$ cat config.mk
export PLATFORM = asap7
export DESIGN_NAME = mem_arbiter_flat
export DESIGN_NICKNAME = d
export VERILOG_FILES = /design/src/rtl/mem_arbiter_if.sv /design/src/rtl/mem_arbiter.sv /design/src/flat_wrapper.sv
export SDC_FILE = /design/constraint.sdc
export NUM_CORES = 1
export LEC_CHECK = 0
export ABC_AREA = 1
export BUFFER_PORTS_ARGS = -buffer_cell BUFx4_ASAP7_75t_R
export CAP_MARGIN = 20
export CORE_MARGIN = 0.5
export CORE_UTILIZATION = 46
export CORNER = BC
export DETAILED_ROUTE_END_ITERATION = 8
export HOLD_SLACK_MARGIN = 6.0
export PLACE_DENSITY = 0.83
export SKIP_LAST_GASP = 1
export SLEW_MARGIN = 20
export SYNTH_ARGS = -nofsm -noshare
export SYNTH_HDL_FRONTEND = slang
export SYNTH_SLANG_ARGS = --single-unit
$ cat constraint.sdc
# times in ps, capacitances in fF
create_clock -name clock -period 190 [get_ports clock]
set_input_delay 9.5 -clock clock [delete_from_list [all_inputs] [get_ports clock]]
set_output_delay 9.5 -clock clock [all_outputs]
set_load 2 [all_outputs]
$ cat src/rtl/mem_arbiter_if.sv
// Request/acknowledge bus shared by the fetch port, the data port and the
// memory side of mem_arbiter. The master issues requests, the slave answers.
interface mem_arbiter_if #(
  parameter int ADDR_WIDTH = 32,
  parameter int DATA_WIDTH = 32
);
  logic                  req;
  logic                  we;
  logic [ADDR_WIDTH-1:0] addr;
  logic [DATA_WIDTH-1:0] wdata;
  logic                  ack;
  logic [DATA_WIDTH-1:0] rdata;

  modport master (output req, we, addr, wdata, input ack, rdata);
  modport slave  (input req, we, addr, wdata, output ack, rdata);
endinterface

$ cat src/rtl/mem_arbiter.sv
// Shares one single-port word memory between instruction fetch and load/store.
// One transaction at a time; data has priority, but a streak counter forces a
// fetch grant after MAX_DATA_BURST data grants made while a fetch was waiting.
//
// state  | meaning
// IDLE   | no transaction outstanding, arbitration happens this cycle
// BUSY_I | fetch outstanding on the memory bus
// BUSY_D | data access outstanding on the memory bus
module mem_arbiter #(
  parameter int ADDR_WIDTH     = 32,
  parameter int DATA_WIDTH     = 32,
  parameter int MAX_DATA_BURST = 4
) (
  input  logic          clock,
  input  logic          reset,
  mem_arbiter_if.slave  i,
  mem_arbiter_if.slave  d,
  mem_arbiter_if.master mem
);

  localparam int STREAK_BITS = ($clog2(MAX_DATA_BURST + 1) > 3) ? $clog2(MAX_DATA_BURST + 1) : 3;
  localparam logic [STREAK_BITS-1:0] STREAK_MAX = STREAK_BITS'(MAX_DATA_BURST);

  typedef enum logic [1:0] {IDLE, BUSY_I, BUSY_D} state_t;

  state_t                  state, state_nxt;
  logic [STREAK_BITS-1:0]  streak, streak_nxt;
  logic                    req_q, req_nxt;
  logic                    we_q, we_nxt;
  logic [ADDR_WIDTH-1:0]   addr_q, addr_nxt;
  logic [DATA_WIDTH-1:0]   wdata_q, wdata_nxt;
  logic                    grant_d, grant_i;

  // data wins unless a fetch is waiting and the data streak is exhausted
  assign grant_d = (state == IDLE) && d.req && (!i.req || (streak < STREAK_MAX));
  assign grant_i = (state == IDLE) && !grant_d && i.req;

  // state, streak and registered memory request
  always_ff @(posedge clock or posedge reset) begin
    if (reset) begin
      state   <= IDLE;
      streak  <= '0;
      req_q   <= 1'b0;
      we_q    <= 1'b0;
      addr_q  <= '0;
      wdata_q <= '0;
    end else begin
      state   <= state_nxt;
      streak  <= streak_nxt;
      req_q   <= req_nxt;
      we_q    <= we_nxt;
      addr_q  <= addr_nxt;
      wdata_q <= wdata_nxt;
    end
  end

  // next-state: grant from IDLE, hold the bus in BUSY until mem ack
  always_comb begin
    state_nxt  = state;
    streak_nxt = streak;
    req_nxt    = req_q;
    we_nxt     = we_q;
    addr_nxt   = addr_q;
    wdata_nxt  = wdata_q;
    case (state)
      IDLE: begin
        if (grant_d) begin
          state_nxt = BUSY_D;
          req_nxt   = 1'b1;
          we_nxt    = d.we;
          addr_nxt  = d.addr;
          wdata_nxt = d.wdata;
          if (!i.req)
            streak_nxt = '0;
          else if (streak < STREAK_MAX)
            streak_nxt = streak + 1'b1;
        end else if (grant_i) begin
          state_nxt  = BUSY_I;
          req_nxt    = 1'b1;
          we_nxt     = 1'b0;
          addr_nxt   = i.addr;
          wdata_nxt  = '0;
          streak_nxt = '0;
        end
      end
      BUSY_I, BUSY_D: begin
        if (mem.ack) begin
          state_nxt = IDLE;
          req_nxt   = 1'b0;
        end
      end
      default: state_nxt = IDLE;
    endcase
  end

  assign mem.req   = req_q;
  assign mem.we    = we_q;
  assign mem.addr  = addr_q;
  assign mem.wdata = wdata_q;

  // acks are combinational so the requester sees completion in the mem ack cycle
  assign i.ack   = mem.ack && (state == BUSY_I);
  assign d.ack   = mem.ack && (state == BUSY_D);
  assign i.rdata = mem.rdata;
  assign d.rdata = mem.rdata;

endmodule

$ cat src/flat_wrapper.sv
// flat-port wrapper written by rule: the top's interface ports become plain ports
module mem_arbiter_flat 
#(
  parameter int ADDR_WIDTH     = 32,
  parameter int DATA_WIDTH     = 32,
  parameter int MAX_DATA_BURST = 4
)
  (clock, reset, i_req, i_we, i_addr, i_wdata, i_ack, i_rdata, d_req, d_we, d_addr, d_wdata, d_ack, d_rdata, mem_req, mem_we, mem_addr, mem_wdata, mem_ack, mem_rdata);
  mem_arbiter_if #(.ADDR_WIDTH(ADDR_WIDTH), .DATA_WIDTH(DATA_WIDTH)) i_i ();
  mem_arbiter_if #(.ADDR_WIDTH(ADDR_WIDTH), .DATA_WIDTH(DATA_WIDTH)) d_i ();
  mem_arbiter_if #(.ADDR_WIDTH(ADDR_WIDTH), .DATA_WIDTH(DATA_WIDTH)) mem_i ();
  input  logic clock;
  input  logic reset;
  input wire logic [$bits(i_i.req)-1:0] i_req;
  input wire logic [$bits(i_i.we)-1:0] i_we;
  input wire logic [$bits(i_i.addr)-1:0] i_addr;
  input wire logic [$bits(i_i.wdata)-1:0] i_wdata;
  output wire logic [$bits(i_i.ack)-1:0] i_ack;
  output wire logic [$bits(i_i.rdata)-1:0] i_rdata;
  input wire logic [$bits(d_i.req)-1:0] d_req;
  input wire logic [$bits(d_i.we)-1:0] d_we;
  input wire logic [$bits(d_i.addr)-1:0] d_addr;
  input wire logic [$bits(d_i.wdata)-1:0] d_wdata;
  output wire logic [$bits(d_i.ack)-1:0] d_ack;
  output wire logic [$bits(d_i.rdata)-1:0] d_rdata;
  output wire logic [$bits(mem_i.req)-1:0] mem_req;
  output wire logic [$bits(mem_i.we)-1:0] mem_we;
  output wire logic [$bits(mem_i.addr)-1:0] mem_addr;
  output wire logic [$bits(mem_i.wdata)-1:0] mem_wdata;
  input wire logic [$bits(mem_i.ack)-1:0] mem_ack;
  input wire logic [$bits(mem_i.rdata)-1:0] mem_rdata;
  assign i_i.req = i_req;
  assign i_i.we = i_we;
  assign i_i.addr = i_addr;
  assign i_i.wdata = i_wdata;
  assign i_ack = i_i.ack;
  assign i_rdata = i_i.rdata;
  assign d_i.req = d_req;
  assign d_i.we = d_we;
  assign d_i.addr = d_addr;
  assign d_i.wdata = d_wdata;
  assign d_ack = d_i.ack;
  assign d_rdata = d_i.rdata;
  assign mem_req = mem_i.req;
  assign mem_we = mem_i.we;
  assign mem_addr = mem_i.addr;
  assign mem_wdata = mem_i.wdata;
  assign mem_i.ack = mem_ack;
  assign mem_i.rdata = mem_rdata;
  mem_arbiter #(.ADDR_WIDTH(ADDR_WIDTH), .DATA_WIDTH(DATA_WIDTH), .MAX_DATA_BURST(MAX_DATA_BURST)) u_core (.clock(clock), .reset(reset), .i(i_i), .d(d_i), .mem(mem_i));
endmodule
==> run metrics, run 1 <==
Num CTS Buffers 9; IR Drop Worst-Case VDD 0.0144 V; master of the slowest instance on the critical path DFFASRHQNx1_ASAP7_75t_R; fraction of the cycle the final worst path needs 100%; post-layout net count 1088; Worst-path clk slew 19 ps; CP startpoint u_core.state[1]$_DFFE_PP0P_; wire length of the first global-routing pass 2330 µm; count of buffers inserted at the top-level ports 169; Multi-input gate area 25.0 µm²; setup repair after global routing missed its margin true; first-iteration detailed-routing DRC count 78; routed wire length per instance 1.65 µm; pins over their slew limit 0; final critical delay including setup and external delays 190 ps; most common cell after layout, fill and taps aside BUFx2_ASAP7_75t_R; Core Util, Final 75.5%; Max clock buf depth 2; DRC errors left 0; Filler Cells Inserted 547; storage element area 26.9 µm²; half-perimeter wire length after detailed placement 939 µm; count of yosys warnings during synthesis 1; category of the worst setup path launch point flip-flop; worst-path fanout max 35; buffers plus inverters on the worst setup path 3; result of the run finished, violations left; switching power as a share of total power 40.1%; Clock Skew 2.99 ps; library cell occupying the most area in the post-synthesis netlist DFFASRHQNx1_ASAP7_75t_R; clock latency on the worst-skew pair 46 ps; Distinct cells, synth 19; critical path capture point type flip-flop; vias per std cell 5.83; number of cells produced by synthesis 482; most frequent cells in the layout 263 x BUFx2_ASAP7_75t_R, 178 x BUFx4_ASAP7_75t_R, 103 x INVx1_ASAP7_75t_R, 71 x DFFASRHQNx1_ASAP7_75t_R, 71 x TIEHIx1_ASAP7_75t_R; final number of hold-violating endpoints 0; # diodes 0; area of the core 135 µm²; Sequential Power Share 28.4%; relative contribution of the clock network to total power 10.9%; slew at the pin with the worst max-slew slack 97.4 ps; Slowest Stage Delay on Critical Path 44 ps; count of state elements after synthesis 71; startpoint of the most critical register-to-register path u_core.state[1]$_DFFE_PP0P_; Cell Int Power 2.13 mW; global-route usage over all layers 11.0%; series of cell instances along the critical path BUFx6f > NAND2x1 > AOI21x1 > BUFx6f > NAND2x1 > OAI21x1 > BUFx2; cell at the root of the clock tree BUFx4_ASAP7_75t_R; Area Overhead vs Synth 61.3%; average size of a mapped cell 0.131 µm²; Die ar. 162 µm²; total routed wirelength 1670 µm; Net Switching 1.43 mW; headroom to the max-slew limit 69.6%; antenna viol nets, final 0; kind of cell adding the most delay to the critical path buffers and inverters; Leakage 49.9 nW; via count of the first global-routing pass 5330; starting utilization of the core area 46.8%; share of final-layout standard cells stronger than drive strength 1 51.0%; CTS tree done; via count 5895; ratio of total power to cell area 34800 nW/µm²; kind of path behind the tightest hold check in2async; routability cong. 0.559; number of rows in the core area 43; failing checks setup timing; Area contributors post-synth DFFASRHQNx1_ASAP7_75t_R 42%, OAI21x1_ASAP7_75t_R 12%, NAND2x1_ASAP7_75t_R 9.1%; final setup fails 2; worst endpoint required time 232 ps; boundary pin count 299; combinational power share 60.6%; die extent in y 12.7 µm; First-pass DRT Iterations 4; floorplan die width 12.7 µm; post_cts resized 0; critical path type reg2reg; pin count of the biggest net entering global routing 46; total design power 3.56 mW; sequential element share of the synthesized area 42.5%; grt total ovfl 0; Netlist Area Pre-Place 63.4 µm²; CP arrival 233 ps; number of levels in the clock H-tree 3; fraction of post-synthesis cell area in the top cell type by area 42.5%; Fmax 5250 MHz; clock sink total 71; post-layout worst setup margin -0.394 ps; max-capacitance violation count 0
[area by class of cell]
type	count	share of cell area (%)
tie cells	71	3.04
inverters	105	4.52
clock buffers	10	1.13
well taps	86	2.45
repair buffers	449	37.5
clock inverters	6	0.499
flip-flops and latches	71	26.3
multi-input cells	214	24.5
[final timing paths]
path | endpoint | slack (ps) | cells past startpoint
setup reg to reg | u_core.mem.addr[8]$_DFFE_PP0P_ | -0.4 | 7
hold reg to reg | u_core.mem.wdata[11]$_DFFE_PP0P_ | 47 | 2
min in group clock | u_core.state[0]$_DFFE_PP0P_ | 10 | 5
setup / recovery | u_core.mem.addr[8]$_DFFE_PP0P_ | -0.4 | 7
hold / removal | u_core.mem.wdata[5]$_DFFE_PP0P_ | 8 | 4
max in group asynchronous | u_core.mem.addr[28]$_DFFE_PP0P_ | 117 | 5
[sequential cells by signal, summed over array words and instances, names as in the netlist]
register	count
u_core.state	2
u_core.mem.req	1
u_core.mem.addr	32
u_core.mem.we	1
u_core.streak	3
u_core.mem.wdata	32
[stage by stage]
step,hold WS (ps),setup slack (ps),TNS (ps),instance area [µm²],std cells
2_1_floorplan,4.61,14.7,0,66.4,552
3_3_place_gp,19.1,19.6,0,81.2,732
3_5_place_dp,19.1,16.9,0,81.2,732
4_1_cts,-18.4,3.39,0,94.0,900
5_1_grt,8.15,-0.903,-2.37,102,1012
6_report,8.40,-0.394,-0.788,102,1012
[synth_stat cells, drive strengths merged]
master / instances
OAI22: 3
AO21: 3
AND2: 2
NAND3: 2
NOR3: 32
TIEHI: 1
OAI21: 65
XOR2: 1
NAND2: 66
DFFASRHQN: 71
BUF: 91
INV: 105
OR4: 1
AOI21: 1
AO22: 33
NOR2: 5
[power by group through the flow]
stage               combinational (mW)  clock [mW]  sequential (mW)
floorplan                         1.31           0             1.02
global placement                  1.85           0             1.03
detailed placement                1.88           0             1.03
CTS                               2.03       0.394             1.02
global route                      2.24       0.411             1.02
finish                            2.16       0.389             1.01
[timing repair]
item	4_1_cts	5_1_grt
setup buffers	0	1
setup endpoints to repair	0	22
hold buffers	152	111
endpoints found under the hold margin	96	82
[tightest hold or removal path, stage by stage]
cell and delay, ps:
BUFx2_ASAP7_75t_R 11, BUFx4_ASAP7_75t_R 17, BUFx2_ASAP7_75t_R 13, INVx2_ASAP7_75t_R 31
[layer usage]
metal | vias to the layer above | part of all wire [%] | GRT usage, % | wire (µm)
M1 | 2235 | - | - | -
M2 | 3029 | 31 | 23.0 | 516
M3 | 439 | 54 | 22.9 | 892
M4 | 164 | 9.7 | 3.37 | 162
M5 | 28 | 5.3 | 4.09 | 88
M6 | 0 | 0.30 | 0.488 | 5
M7 | - | 0 | 0 | 0
[cell families (layout without fill, tap and decap cells)]
group | Yosys count | in the layout | share of synthesized area, %
buffers and inverters | 196 | 570 | 18.3
flip-flops | 71 | 71 | 42.5
XOR/XNOR | 1 | 1 | 0.253
AO/OA/AOI/OAI | 105 | 105 | 20.1
other | 1 | 71 | 0.0690
AND/OR/NAND/NOR | 108 | 108 | 18.8
Note: power is estimated with default switching activity, not from simulation.
==> inputs of run 2 (changes only) <==
- CORE_UTILIZATION: 46 -> 49
- PLACE_DENSITY: 0.83 -> 0.87
- clock period: 190 -> 230 ps (I/O delays scaled with it)
==> run 2 against run 1 <==
- the flow now finishes without violations
- power shrank 12%
- first-iteration DRC count is 12% higher
- largest power group unchanged
- critical path type unchanged
- maximum frequency fell by 8.4%
- clock-buffer cell count up 2
- worst hold slack got worse by 3.1 ps
- non-clock buffer count fell by 37
- largest cell class unchanged
- routed wire length is 4.2% higher
- register-to-register slack improved by 22 ps
- critical path depth shrank 1
- combinational power is 11% lower
- sequential share of layout area grew 0.63 points
- final area down 2.3%
==> run metrics, run 2 (same netlist as run 1, synthesis figures left out) <==
Num CTS Buffers 9; category of the worst setup path launch point flip-flop; post-layout worst setup margin 22.1 ps; most frequent cells in the layout 228 x BUFx2_ASAP7_75t_R, 178 x BUFx4_ASAP7_75t_R, 103 x INVx1_ASAP7_75t_R, 71 x DFFASRHQNx1_ASAP7_75t_R, 71 x TIEHIx1_ASAP7_75t_R; global-route usage over all layers 12.6%; Cell Int Power 1.92 mW; M2 routed wirelength after detailed routing 519 µm; final setup fails 0; Fmax 4810 MHz; post_cts resized 0; result of the run completed; Die ar. 153 µm²; pre-CTS WS 48.6 ps; number of levels in the clock H-tree 3; switching power as a share of total power 39.1%; kind of path behind the tightest hold check in2reg; die extent in y 12.4 µm; final-layout setup total negative slack 0 ps; routed wire length per instance 1.79 µm; post-layout net count 1051; number of rows in the core area 41; floorplan die width 12.4 µm; Worst Hold Slack 5.32 ps; total routed wirelength 1740 µm; Worst-path clk slew 19 ps; antenna viol nets, final 0; wire length of the first global-routing pass 2480 µm; post-CTS setup buffer count 0; CP arrival 252 ps; relative contribution of the clock network to total power 12.0%; count of buffers inserted at the top-level ports 169; clock sink total 71; share of final-layout standard cells stronger than drive strength 1 48.9%; Sequential Power Share 26.9%; DRC errors left 0; cell at the root of the clock tree BUFx4_ASAP7_75t_R; critical path capture point type flip-flop; ratio of total power to cell area 31500 nW/µm²; WL M3 942 µm; pins over their slew limit 0; final number of hold-violating endpoints 0; boundary pin count 299; Leakage 48.4 nW; most common cell after layout, fill and taps aside BUFx2_ASAP7_75t_R; clock latency on the worst-skew pair 46 ps; pin count of the biggest net entering global routing 42; via count 5920; # diodes 0; combinational power share 61.1%; worst-path fanout max 35; max-capacitance violation count 0; vias per std cell 6.10; Area Overhead vs Synth 57.5%; fraction of the cycle the final worst path needs 90.4%; starting utilization of the core area 50.7%; critical path type reg2reg; IR Drop Worst-Case VDD 0.0222 V; total design power 3.14 mW; Clock Skew 2.72 ps; routability cong. 0.541; CTS tree done; worst endpoint required time 274 ps; half-perimeter wire length after detailed placement 968 µm; grt total ovfl 0; area of the core 125 µm²; first-iteration detailed-routing DRC count 87; headroom to the max-slew limit 65.8%; First-pass DRT Iterations 4; Max clock buf depth 2; setup repair after global routing missed its margin false; Net Switching 1.23 mW; final critical delay including setup and external delays 208 ps; via count of the first global-routing pass 5423; slew at the pin with the worst max-slew slack 109 ps; M4 layer wire length in the routed design 174 µm
## run 2: cell types whose count changed in the layout (fill, tap and decap cells not counted)
cell,change
INVx3_ASAP7_75t_R,-3
BUFx3_ASAP7_75t_R,-4
INVx5_ASAP7_75t_R,+1
BUFx2_ASAP7_75t_R,-35
BUFx12_ASAP7_75t_R,+2
BUFx6f_ASAP7_75t_R,+2
## run 2: power groups by stage
stage	sequential (mW)	clock (mW)	combinational, mW
after floorplan	0.843	0	1.08
after global placement	0.850	0	1.54
after detailed placement	0.854	0	1.56
after CTS	0.841	0.378	1.79
after global routing	0.855	0.394	1.99
final	0.846	0.377	1.92
## run 2: repair_timing
action / in CTS / in global routing
setup endpoints to repair: 0 / 0
hold endpoints to repair: 101 / 70
hold buffers: 149 / 79
## run 2: area by class of cell
class,count,area [µm²]
fill,463,25.1
multi-input combinational,214,25.0
clock buffer,12,1.62
tie,71,3.11
tap,82,2.39
clock inverter,4,0.394
sequential,71,26.9
inverter,105,4.62
timing repair buffer,412,35.8
## run 2: per-layer routing
layer / part of all wire (%) / track usage (%) / vias to the layer above
M1: - / - / 2161
M2: 30 / 25.1 / 3123
M3: 54 / 27.9 / 438
M4: 10 / 3.87 / 168
M5: 5.5 / 4.20 / 30
M6: 0.17 / 0.470 / 0
M7: 0 / 0 / -
## run 2: worst max-delay path: stages, from the launching register on
cell and delay [ps]:
DFFASRHQNx1_ASAP7_75t_R 63, NAND2x1_ASAP7_75t_R 20, AOI21x1_ASAP7_75t_R 14, BUFx6f_ASAP7_75t_R 23, NAND2x1_ASAP7_75t_R 29, OAI21x1_ASAP7_75t_R 10, BUFx2_ASAP7_75t_R 14
## run 2: metrics by stage
stage / std cells / area [µm²] / util [%]
6_report: 971 / 99.8 / 79.9
3_5_place_dp: 727 / 81.2 / 65.0
5_1_grt: 971 / 99.8 / 79.9
3_3_place_gp: 727 / 81.2 / 65.0
2_1_floorplan: 552 / 66.4 / -
4_1_cts: 892 / 94.1 / 75.3
## run 2: path summary, 6_finish.rpt
kind                       cells after the start  slack, ps                              from                                to
hold / removal                                 6          5                        i_addr[10]   u_core.mem.addr[10]$_DFFE_PP0P_
hold reg to reg                                2         47  u_core.mem.wdata[23]$_DFFE_PP0P_  u_core.mem.wdata[23]$_DFFE_PP0P_
min in group asynchronous                      4         13                             reset  u_core.mem.wdata[29]$_DFFE_PP0P_
setup reg to reg                               6         22       u_core.state[1]$_DFFE_PP0P_   u_core.mem.addr[11]$_DFFE_PP0P_
max in group asynchronous                      5        142                             reset    u_core.mem.addr[5]$_DFFE_PP0P_
setup / recovery                               6         22       u_core.state[1]$_DFFE_PP0P_   u_core.mem.addr[11]$_DFFE_PP0P_
==> inputs of run 3 (changes only) <==
- ABC_AREA: 1 -> default
- CORE_UTILIZATION: 49 -> 47
- PLACE_DENSITY: 0.87 -> 0.88
==> run 3 against run 2 <==
- clock skew increased by 1.0 ps
- global-route usage rose by 0.68 points
- worst setup slack gained 2.4 ps
- sequential power decreased by 6.3%
- sequential share of layout area is 5.0 points higher
- critical endpoint is now u_core.mem.addr[1]$_DFFE_PP0P_
- largest power group unchanged
==> run metrics, run 3 <==
worst endpoint required time 273 ps; CTS tree done; Netlist Area Pre-Place 53.4 µm²; CP arrival 249 ps; number of rows in the core area 39; total design power 2.46 mW; final critical delay including setup and external delays 205 ps; vias per std cell 6.28; Area contributors post-synth DFFASRHQNx1_ASAP7_75t_R 50%, BUFx2_ASAP7_75t_R 12%, AO22x1_ASAP7_75t_R 8.1%; M4 layer wire length in the routed design 198 µm; Worst-path clk slew 26 ps; Worst Hold Slack 9.45 ps; CP startpoint u_core.state[0]$_DFFE_PP0P_; fraction of the cycle the final worst path needs 89.3%; routability cong. 0.535; top cells by count, synth 86 x BUFx2_ASAP7_75t_R, 73 x INVx1_ASAP7_75t_R, 71 x DFFASRHQNx1_ASAP7_75t_R; critical path type reg2reg; floorplan die width 11.7 µm; post-layout net count 892; master of the slowest instance on the critical path DFFASRHQNx1_ASAP7_75t_R; DRC errors left 0; worst hold path depth 4; worst-path fanout max 58; clock latency on the worst-skew pair 46 ps; kind of cell adding the most delay to the critical path simple AND/OR/NAND/NOR gates; library cell occupying the most area in the post-synthesis netlist DFFASRHQNx1_ASAP7_75t_R; startpoint of the most critical register-to-register path u_core.state[0]$_DFFE_PP0P_; first-iteration detailed-routing DRC count 97; Area Overhead vs Synth 57.5%; # diodes 0; area of the core 111 µm²; combinational power share 55.6%; total routed wirelength 1490 µm; headroom to the max-slew limit 67.5%; grt total ovfl 0; switching power as a share of total power 33.2%; IR Drop Worst-Case VDD 0.0138 V; sequential element share of the synthesized area 50.4%; most common cell in the netlist BUFx2_ASAP7_75t_R; Die ar. 136 µm²; count of yosys warnings during synthesis 1; cell at the root of the clock tree BUFx2_ASAP7_75t_R; kind of path behind the tightest hold check in2reg; most common cell after layout, fill and taps aside BUFx2_ASAP7_75t_R; die extent in y 11.7 µm; boundary pin count 299; number of levels in the clock H-tree 3; count of buffers inserted at the top-level ports 169; relative contribution of the clock network to total power 12.1%; wire length of the first global-routing pass 2290 µm; capture point of the worst path u_core.mem.addr[1]$_DFFE_PP0P_; ratio of total power to cell area 29200 nW/µm²; Slowest Stage Delay on Critical Path 46 ps; max-capacitance violation count 0; via count 5072; count of cells along the worst register-to-register path 6; Leakage 42.3 nW; Net Switching 816 µW; buffers plus inverters on the worst setup path 2; First-pass DRT Iterations 4; top layer reached by signal wires M6; Crit path depth 6; result of the run completed; share of final-layout standard cells stronger than drive strength 1 55.2%; most frequently used flop master after synthesis DFFASRHQNx1_ASAP7_75t_R; Num CTS Buffers 9; Sequential Power Share 32.3%; Cell Int Power 1.64 mW; global-route usage over all layers 13.3%; average size of a mapped cell 0.138 µm²; Fmax 4870 MHz; pin count of the biggest net entering global routing 59; most frequent cells in the layout 179 x BUFx2_ASAP7_75t_R, 169 x BUFx4_ASAP7_75t_R, 72 x INVx1_ASAP7_75t_R, 71 x DFFASRHQNx1_ASAP7_75t_R, 71 x TIEHIx1_ASAP7_75t_R; pins over their slew limit 0; Distinct cells, synth 22; final setup fails 0; series of cell instances along the critical path AND2x2 > OAI21x1 > BUFx6f > OR4x1 > OA211x2 > BUFx2; routed wire length per instance 1.84 µm; WL M3 758 µm; count of state elements after synthesis 71; category of the worst setup path launch point flip-flop; Register-to-Register Setup Slack 25 ps; starting utilization of the core area 47.9%; share of flip-flops with an asynchronous set or reset after synthesis 100%; via count of the first global-routing pass 4973; final-layout setup total negative slack 0 ps; fraction of post-synthesis cell area in the top cell type by area 50.4%; Clock Skew 3.75 ps; slew at the pin with the worst max-slew slack 104 ps; M2 routed wirelength after detailed routing 417 µm; antenna viol nets, final 0; number of cells produced by synthesis 387; final number of hold-violating endpoints 0; r2r endpoint u_core.mem.addr[1]$_DFFE_PP0P_; clock sink total 71; Max clock buf depth 2; Core Util, Final 75.4%; half-perimeter wire length after detailed placement 906 µm; setup repair after global routing missed its margin false; critical path capture point type flip-flop
run 3: cell types whose count changed in the layout (fill, tap and decap cells not counted), moves of 31 or more:
cell,previous run,this run
BUFx2_ASAP7_75t_R,228,179
INVx1_ASAP7_75t_R,103,72
NAND2x1_ASAP7_75t_R,66,3
NOR3x1_ASAP7_75t_R,32,0
OA211x2_ASAP7_75t_R,0,33
OAI21x1_ASAP7_75t_R,65,3
OR3x1_ASAP7_75t_R,0,34
OR4x1_ASAP7_75t_R,1,32
run 3: worst min-delay path by stage:
stage / start / end
2_1_floorplan: d_wdata[0] / u_core.mem.wdata[0]$_DFFE_PP0P_
5_1_grt: i_req / u_core.state[0]$_DFFE_PP0P_
6_report: i_req / u_core.streak[0]$_DFFE_PP0P_
4_1_cts: i_addr[25] / u_core.mem.addr[25]$_DFFE_PP0P_
3_5_place_dp: mem_rdata[22] / d_rdata[22]
3_3_place_gp: mem_rdata[22] / d_rdata[22]
run 3: kinds of logic (layout without fill, tap and decap cells):
logic type,after synthesis,count (layout),synth area share [%]
DFF,71,71,50.4
and+or+nand+nor,77,77,14.0
buffers and inverters,164,437,18.6
other,1,71,0.0819
AOI/OAI and AO/OA,74,74,17.0
run 3: power by group through the flow:
| stage | registers, mW | clock network (mW) | logic [mW] |
|---|---|---|---|
| 2_1_floorplan | 0.804 | 0 | 0.688 |
| 3_3_place_gp | 0.803 | 0 | 1.09 |
| 3_5_place_dp | 0.807 | 0 | 1.11 |
| 4_1_cts | 0.792 | 0.299 | 1.27 |
| 5_1_grt | 0.801 | 0.313 | 1.42 |
| 6_report | 0.793 | 0.297 | 1.37 |
run 3: per-layer routing:
metal | track usage, % | vias to the layer above
M3 | 28.7 | 458
M6 | 0.338 | 0
M1 | - | 1851
M4 | 4.62 | 188
M2 | 24.9 | 2554
M7 | 0 | -
M5 | 6.45 | 21
run 3: layout make-up:
class	instances	area, µm²
timing repair buffer	348	30.6
fill	480	27.4
sequential	71	26.9
multi-input combinational	151	16.5
inverter	73	3.21
tie	71	3.11
tap	78	2.27
clock buffer	12	1.20
clock inverter	4	0.321
run 3: worst register-to-register path: stages, from the launching register on:
cell and delay (ps):
DFFASRHQNx1_ASAP7_75t_R 46, AND2x2_ASAP7_75t_R 19, OAI21x1_ASAP7_75t_R 12, BUFx6f_ASAP7_75t_R 20, OR4x1_ASAP7_75t_R 63, OA211x2_ASAP7_75t_R 28
BUFx2_ASAP7_75t_R 14
run 3: per-stage QoR:
| step | worst slack, ps | cells | area, µm² |
|---|---|---|---|
| after global placement | 55.0 | 623 | 70.2 |
| after detailed placement | 52.4 | 623 | 70.2 |
| after floorplan | 45.5 | 457 | 56.5 |
| final | 24.5 | 808 | 84.1 |
| after global routing | 23.7 | 808 | 84.1 |
| after CTS | 36.5 | 769 | 81.2 |
run 3: repair_timing:
action                     4_1_cts  5_1_grt
resized for setup                0        0
hold endpoints to repair        85       20
setup endpoints to repair        0        0
setup buffers                    0        0
hold buffers                   130       39
